$ cat src/rtl/uart_rx.sv
// 8N1 UART receiver: oversampled start/data/stop detection on clk_div, one-deep
// holding register read through ce/rd, with framing and overrun flags.
module uart_rx #(
    parameter int OVERSAMPLE = 16,
    parameter int CNT_W      = 4
) (
    input  logic       clk_div,
    input  logic       rst,
    input  logic       Rxd,
    input  logic       ce,
    input  logic       rd,
    output logic [7:0] data,
    output logic       dbf,
    output logic       fe,
    output logic       oe,
    output logic       busy
);

    typedef enum logic [2:0] {IDLE, START, DATA, STOP, BREAK} state_t;

    localparam logic [CNT_W-1:0] HALF_M1 = CNT_W'(OVERSAMPLE / 2 - 1);
    localparam logic [CNT_W-1:0] FULL_M1 = CNT_W'(OVERSAMPLE - 1);

    state_t           state;
    logic [CNT_W-1:0] cnt;
    logic [2:0]       bit_cnt;
    logic [7:0]       shift;
    logic             rxd_m, rxd_s;
    logic             rd_en;

    assign rd_en = ce & rd;
    assign busy  = (state != IDLE);

    // Two-flop synchroniser; resets to the idle line level so reset never looks like a start bit.
    always_ff @(posedge clk_div) begin
        if (!rst) begin
            rxd_m <= 1'b1;
            rxd_s <= 1'b1;
        end else begin
            rxd_m <= Rxd;
            rxd_s <= rxd_m;
        end
    end

    always_ff @(posedge clk_div) begin
        if (!rst) begin
            state   <= IDLE;
            cnt     <= '0;
            bit_cnt <= '0;
            shift   <= '0;
            data    <= 8'h00;
            dbf     <= 1'b0;
            fe      <= 1'b0;
            oe      <= 1'b0;
        end else begin
            if (rd_en) begin
                dbf <= 1'b0;
                fe  <= 1'b0;
                oe  <= 1'b0;
            end
            case (state)
                IDLE: begin
                    if (!rxd_s) begin
                        state <= START;
                        cnt   <= '0;
                    end
                end
                START: begin
                    if (cnt == HALF_M1) begin
                        cnt     <= '0;
                        bit_cnt <= '0;
                        state   <= rxd_s ? IDLE : DATA;
                    end else begin
                        cnt <= cnt + 1'b1;
                    end
                end
                DATA: begin
                    if (cnt == FULL_M1) begin
                        cnt     <= '0;
                        shift   <= {rxd_s, shift[7:1]};
                        bit_cnt <= bit_cnt + 1'b1;
                        if (bit_cnt == 3'd7) state <= STOP;
                    end else begin
                        cnt <= cnt + 1'b1;
                    end
                end
                STOP: begin
                    if (cnt == FULL_M1) begin
                        cnt <= '0;
                        if (rxd_s) begin
                            state <= IDLE;
                            // A read in the same edge frees the buffer, so the new byte wins.
                            if (!dbf || rd_en) begin
                                data <= shift;
                                dbf  <= 1'b1;
                            end else begin
                                oe <= 1'b1;
                            end
                        end else begin
                            fe    <= 1'b1;
                            state <= BREAK;
                        end
                    end else begin
                        cnt <= cnt + 1'b1;
                    end
                end
                BREAK: begin
                    if (rxd_s) state <= IDLE;
                end
                default: state <= IDLE;
            endcase
        end
    end

endmodule

$ cat config.mk
export PLATFORM = asap7
export DESIGN_NAME = uart_rx
export DESIGN_NICKNAME = d
export VERILOG_FILES = /design/src/rtl/uart_rx.sv
export SDC_FILE = /design/constraint.sdc
export NUM_CORES = 1
export LEC_CHECK = 0
export BUFFER_PORTS_ARGS = -buffer_cell BUFx2_ASAP7_75t_R
export CAP_MARGIN = 25
export CORE_MARGIN = 1
export CORE_UTILIZATION = 35
export CORNER = WC
export CTS_BUF_LIST = BUFx2_ASAP7_75t_R BUFx4_ASAP7_75t_R BUFx8_ASAP7_75t_R
export DETAILED_ROUTE_END_ITERATION = 10
export GPL_TIMING_DRIVEN = 0
export PLACE_DENSITY_LB_ADDON = 0.15
export SKIP_CTS_REPAIR_TIMING = 1
export SLEW_MARGIN = 20
export SYNTH_ARGS = -nofsm -noshare
export SYNTH_HDL_FRONTEND = slang
export SYNTH_SLANG_ARGS = --single-unit
$ cat constraint.sdc
# times in ps, capacitances in fF
create_clock -name clk_div -period 380 [get_ports clk_div]
set_input_delay 76 -clock clk_div [delete_from_list [all_inputs] [get_ports clk_div]]
set_output_delay 76 -clock clk_div [all_outputs]
set_load 1 [all_outputs]
==> results of run 1 <==
## power breakdown
part	leakage [uW]	switching (uW)	internal, uW
sequential	0.0795	1.89	80.2
combinational	0.306	21.9	22.7
clock	0.0123	25.3	26.2
total	0.398	49.0	129
## layout by cell type (no fill, tap or decap), drive strengths merged, types with 3 or more instances in the layout
cell / instances
AND4: 4
OR4: 3
AND3: 6
OA21: 5
DFFHQN: 31
AO32: 3
INV: 33
AND2: 4
NAND2: 12
OA211: 19
AO21: 19
BUF: 63
NOR2: 3
## layer usage
metal	part of all wire	GRT usage	vias up
M5	0.036	0.0200	0
M4	0.069	0.0196	16
M1	-	-	677
M7	0	0	-
M2	0.41	0.108	830
M3	0.48	0.0949	64
M6	0	0	0
## cell type report
| cell class | instances | area share |
|---|---|---|
| Inverter | 33 | 0.0548 |
| Timing Repair Buffer | 35 | 0.0984 |
| Sequential cell | 31 | 0.330 |
| Tap cell | 58 | 0.0617 |
| Clock buffer | 8 | 0.0287 |
| Buffer | 20 | 0.0633 |
| Multi-Input combinational cell | 94 | 0.364 |
## cell usage after synthesis (2+ instances only)
master    count
INVx1        33
DFFHQNx1     31
AO21x1       19
OA211x2      19
BUFx2        16
NAND2x1      12
BUFx3         9
AND3x1        6
OA21x2        5
AND2x2        4
AND4x1        4
AO32x1        3
NOR2x1        3
OR4x1         3
AND5x1        2
AOI211x1      2
AOI21x1       2
OR2x2         2
OR3x1         2
## per-stage QoR
stage / worst slack (ps) / hold slack, ps
after floorplan: -15.0 / 67.4
after global placement: -43.8 / 69.4
after detailed placement: -44.0 / 70.4
after CTS: -52.1 / 21.3
after global routing: -19.9 / 17.6
final: -10.7 / 23.8
## how the worst max path moves through the flow
stage | cells after the start | endpoint | from
2_1_floorplan | 7 | data[4] | cnt[0]
3_3_place_gp | 7 | data[7] | cnt[0]
3_5_place_dp | 7 | data[7] | cnt[0]
4_1_cts | 7 | data[7] | cnt[0]
5_1_grt | 8 | state[1] | cnt[1]
6_report | 8 | state[1] | cnt[1]
## registers in the layout, summed over array words and instances, names as in the netlist
register / cells
bit_cnt: 3
shift: 8
rxd_m: 1
cnt: 4
state: 3
data: 8
dbf: 1
rxd_s: 1
fe: 1
oe: 1
## worst max-delay path, delay by kind of cell, from the launching register on
family,cells,cell delay [ps]
DFF,1,95
buffers and inverters,3,119
and+or+nand+nor,3,67
AOI/OAI and AO/OA,2,90
## kinds of logic (layout without fill, tap and decap cells)
kind of cell | count (synthesis) | after routing | synth area share
flops | 31 | 31 | 0.400
compound gates | 52 | 52 | 0.251
xor+xnor | 1 | 1 | 0.00710
simple gates | 41 | 41 | 0.180
buf+inv | 60 | 96 | 0.162
==> out/results.env, run 1 <==
DRTPASS1ITERATIONS=4
VIA_COUNT=1587
TOP_LEVEL_PORTS=17
ROUTE.DETAILED.WL_PER_INST_UM=1.41
MAX_STAGE_DELAY_PS=95
FINAL_MAX_SLEW_VIOL_COUNT=0
YOSYSSEQAREASHARE=0.400
HOLD_PATH.CLASS='in2reg'
PORT_BUFFERS=16
REMAINING_DRC_ERRORS=0
POWER.DENSITY_mW_PER_MM2=6510
TRITONCTS='done'
SETUP_WS_PS=-10.7
POSTSYNTH.ASYNCRESETSHARE=0
GLOBALROUTEOVERFLOWTOTAL=0
INITIAL_UTIL=0.361
WORST_SLEW_PIN_SLEW_PS=93.6
SYNTH_TOP_CELLS_BY_AREA='DFFHQNx1 (40%), OA211x2 (9.8%), AO21x1 (7.4%)'
POSTPLACECELLAREA_SQ_UM=25.5
ROUTE.LAYER.M2.WL_UM=161
FINISH.INSTANCE_AREA_SQ_UM=27.4
SETUP_VIOLATIONS=4
POSTSYNTH.TOPFLOPCELL='DFFHQNx1'
CRITICAL_PATH.STARTPOINT_TYPE='flip-flop'
WORST_IR_DROP_VDD_uV=1700
PLACEABLECOREAREA_SQ_UM=62.6
FINAL_NETS=225
GRT_MAX_DEGREE=11
FF2FF_PATH_DEPTH=8
CLK_TRANSITION_REPORTED_PATHS_PS=45
FINALCRITICALPERIOD_PS=391
ROUTED_VIAS_INST=5.69
HOLD_PATH.STARTPOINT='ce'
YOSYSTOPAREACELLSHARE=0.400
MAXSLEWHEADROOM=0.708
CRITICAL_PATH.REG2REG.STARTPOINT='cnt[1]'
SYNTHESIS.NETS=190
SYNTH.DISTINCT_CELLS=27
MAX_FREQ_GHz=2.56
TIMING.CRITICAL_PATH.FANOUT_MAX=5
SYNTHESIS.AREA_PER_INSTANCE_SQ_UM=0.122
MIN_DELAY_PATH_DEPTH=2
WHS_ENDPOINT='oe'
ROWS=29
DRIVE_GT1_FRAC=0.462
STDCELL_COUNT=279
FLOORPLAN.DIE.WIDTH_UM=10.0
FIN_UTIL=0.438
UNREPAIRED_SETUP_ENDPOINTS_AFTER_GLOBAL_ROUTING='true'
OUTCOME='complete, but fails checks'
SYNTH.YOSYS.WARNINGS=1
POST_SYN_INSTANCES=185
ROUTE.M4.WL_UM=27
M3ROUTEDLENGTH_UM=188
CRIT_REQUIRED_PS=435
FINAL.PERIOD_UTILIZATION=1.03
SKEW_PS=6.73
SYN_AREA_SQ_UM=22.6
CRIT_TOP_CELL='BUFx2'
ANTENNA_CELLS=0
CTS.HTREE.LEVELS=2
HOLD_VIOL_FINAL=0
GRT_FIRST_PASS_WIRELENGTH_UM=636
FILLCELL_TOTAL=330
WORST-R2R-SETUP-SLACK_PS=-11
WL_UM=392
VIA_COUNT_OF_THE_FIRST_GLOBAL_ROUTING_PASS=1479
TIMING_WORST_SETUP_PATH_TYPE='reg2reg'
YS_SEQ_ELEMENTS=31
CP_SLOWEST_CELL='DFFHQNx1'
MAXCAPVIOLATIONS=0
CP_CELL_SEQUENCE='BUFx2, BUFx2, NOR3x1, NAND2x1, AOI211x1, BUFx2, NOR2x1, OA31x2'
DRT_ITER0_DRC=30
DETAILED_PLACE_HPWL_UM=277
CTS_INSERTED_BUFFERS=5
MULTI_INPUT_COMB_AREA_SQ_UM=9.97
DP_CELLS=259
CLOCK_PATH_BUFFERS=2
CLOCK-ROOT-BUFFER='BUFx2'
GLOBAL_ROUTE.USAGE.TOTAL=0.0497
TRITONCTS_NUM_SINKS=31
DIE_H_UM=10.0
SETUP-TNS-FINAL_PS=-20.3
WORST_SETUP_PATH_END_KIND='flip-flop'
SEQUENTIAL_CELL_AREA_SQ_UM=9.04
TOTAL_POWER_uW=179
ANTENNA_VIOLATING_NETS_POST_ROUTE=0
WORST_R2R_ENDPOINT='state[1]'
AREAGROWTHSYNTHTOFINISH_PCT=21.4
CLK_LATENCY_PS=75
FLOORPLAN.DIE_AREA_SQ_UM=101
GP_CONGESTION=0.504
CRITPATHARRIVALTIME_PS=446
VIOLATIONS='setup timing'
LEAKAGEPOWER_uW=0.398
YOSYS.AREA.TOP_TYPE='DFFHQNx1'
(Power assumes the default switching activity.)
==> run 2, diff against run 1 <==
==> constraint.sdc (replaced) <==
# times in ps, capacitances in fF
create_clock -name clk_div -period 396 [get_ports clk_div]
set_input_delay 79.2 -clock clk_div [delete_from_list [all_inputs] [get_ports clk_div]]
set_output_delay 79.2 -clock clk_div [all_outputs]
set_load 1 [all_outputs]
==> run 2 against run 1 <==
Compared with the run above: the flow now finishes without violations; count of clock-buffer cells in the layout fell by 2; routed wire length fell by 3.8%; fmax fell by 0.22%; worst setup slack improved by 15 ps; combinational power fell by 1%; clock skew rose by 1.2 ps; largest cell class unchanged; largest power group unchanged; highest routed layer unchanged.
==> out/results.env, run 2 (same netlist as run 1, synthesis figures left out) <==
WORST_R2R_ENDPOINT='state[1]'
HOLD_VIOL_FINAL=0
LEAKAGEPOWER_uW=0.411
TOTAL_POWER_uW=167
WL_UM=377
FLOORPLAN.DIE.WIDTH_UM=10.0
CLOCK-ROOT-BUFFER='BUFx2'
WORSTSETUPSTARTPOINT='cnt[1]'
MIN_DELAY_PATH_DEPTH=2
FLOORPLAN.DIE_AREA_SQ_UM=101
FINAL_MAX_SLEW_VIOL_COUNT=0
TRITONCTS_NUM_SINKS=31
TIMING_WORST_SETUP_PATH_TYPE='reg2reg'
FINAL.PERIOD_UTILIZATION=0.989
AREAGROWTHSYNTHTOFINISH_PCT=22.5
PORT_BUFFERS=16
WORST_SETUP_PATH_END_KIND='flip-flop'
CRITICAL_PATH.STARTPOINT_TYPE='flip-flop'
REMAINING_DRC_ERRORS=0
ROUTE.TOP_LAYER_USED='M5'
SETUP_VIOLATIONS=0
GLOBAL_ROUTE.USAGE.TOTAL=0.0481
COMB_POWER_SHARE=0.266
VIA_COUNT_OF_THE_FIRST_GLOBAL_ROUTING_PASS=1512
TIMING.CRITICAL_PATH.FANOUT_MAX=5
CTS_INSERTED_BUFFERS=5
CLK_TRANSITION_REPORTED_PATHS_PS=47
ROUTE.LAYER.M2.WL_UM=157
UNREPAIRED_SETUP_ENDPOINTS_AFTER_GLOBAL_ROUTING='true'
WORST_SLEW_PIN_SLEW_PS=95.5
ROUTED_VIAS_INST=5.79
CTS.HTREE.LEVELS=2
CRIT_REQUIRED_PS=452
WORST_IR_DROP_VDD_uV=1220
CLK_LATENCY_PS=76
INITIAL_UTIL=0.361
POWER.SWITCHING_uW=48.2
ROUTE.DETAILED.WL_PER_INST_UM=1.32
FF2FF_PATH_DEPTH=5
MAXCAPVIOLATIONS=0
FINALCRITICALPERIOD_PS=392
NETSWITCHINGFRACTION=0.289
ANTENNA_CELLS=0
WORST-R2R-SETUP-SLACK_PS=4
GP_CONGESTION=0.498
DRIVE_GT1_FRAC=0.476
LAYOUT_COMMON_CELLS='BUFx2 (52), DFFHQNx1 (31), INVx1 (30), AO21x1 (19), OA211x2 (19)'
GRT_FIRST_PASS_WIRELENGTH_UM=621
GLOBALROUTEOVERFLOWTOTAL=0
PART_OF_THE_POWER_IN_REGISTERS=0.477
GRT_MAX_DEGREE=11
DRT_ITER0_DRC=16
M3ROUTEDLENGTH_UM=181
MAX_FREQ_GHz=2.55
DIE_H_UM=10.0
INTPOWER_uW=118
PLACEABLECOREAREA_SQ_UM=62.6
SKEW_PS=7.91
ANTENNA_VIOLATING_NETS_POST_ROUTE=0
TRITONCTS='done'
MAXSLEWHEADROOM=0.702
ROWS=29
HOLD_PATH.STARTPOINT='ce'
FINAL_NETS=231
VIA_COUNT=1649
CRITICAL_PATH.REG2REG.STARTPOINT='cnt[1]'
DETAILED_PLACE_HPWL_UM=274
FILLCELL_TOTAL=343
CLOCK_PATH_BUFFERS=2
SETUP-TNS-FINAL_PS=0
HOLD_PATH.CLASS='in2reg'
ROUTE.M4.WL_UM=26
DRTPASS1ITERATIONS=3
COMMONEST_NON_FILL_NON_TAP_CELL_IN_THE_LAYOUT='BUFx2'
CRITPATHARRIVALTIME_PS=448
WHS_ENDPOINT='oe'
LAYOUT_TOP_REGISTERS='data (8), shift (8), cnt (4)'
POWER_FRAC_CLOCK=0.258
TOP_LEVEL_PORTS=17
OUTCOME='completed'
POWER.DENSITY_mW_PER_MM2=6030
-- run 2: final cells by class --
cell class	instances	area [sq um]	share of cell area
repair buffers	34	2.57	0.0927
well taps	58	1.69	0.0611
flip-flops and latches	31	9.04	0.326
inverters	33	1.49	0.0537
multi-input cells	94	9.97	0.360
clock buffers	6	0.539	0.0195
plain buffers	27	2.26	0.0816
clock inverters	2	0.131	0.00474
-- run 2: per-layer routing --
metal,track usage,up-vias
M3,0.0927,66
M1,-,689
M5,0.0191,0
M2,0.104,878
M4,0.0196,16
M7,0,-
M6,0,0
-- run 2: through the flow --
step	area (sq um)	instances	util	setup slack [ps]	hold slack, ps
2_1_floorplan	22.6	185	-	0.975	67.4
3_3_place_gp	25.5	259	0.407	-28.0	69.4
3_5_place_dp	25.5	259	0.407	-26.0	70.7
4_1_cts	26.1	267	0.418	-35.9	24.2
5_1_grt	27.7	285	0.442	-6.57	21.4
6_report	27.7	285	0.442	4.41	25.2
-- run 2: how the worst max path moves through the flow --
stage          endpoint
6_report       state[1]
5_1_grt        state[1]
4_1_cts         data[7]
3_5_place_dp    data[4]
3_3_place_gp    data[7]
2_1_floorplan   data[4]
-- run 2: worst max-delay path, cell delays in order, from the launching register on --
cell	delay, ps
DFFHQNx1	106
OR4x1	79
AO32x1	52
AOI211x1	45
AND3x1	51
OA31x2	40
-- run 2: power groups by stage --
stage | registers (uW) | clock network [uW] | logic (uW)
2_1_floorplan | 82.8 | 0 | 29.9
3_3_place_gp | 83.3 | 0 | 34.8
3_5_place_dp | 83.2 | 0 | 35.1
4_1_cts | 80.1 | 44.1 | 35.3
5_1_grt | 79.8 | 46.4 | 46.9
6_report | 79.6 | 43.0 | 44.4
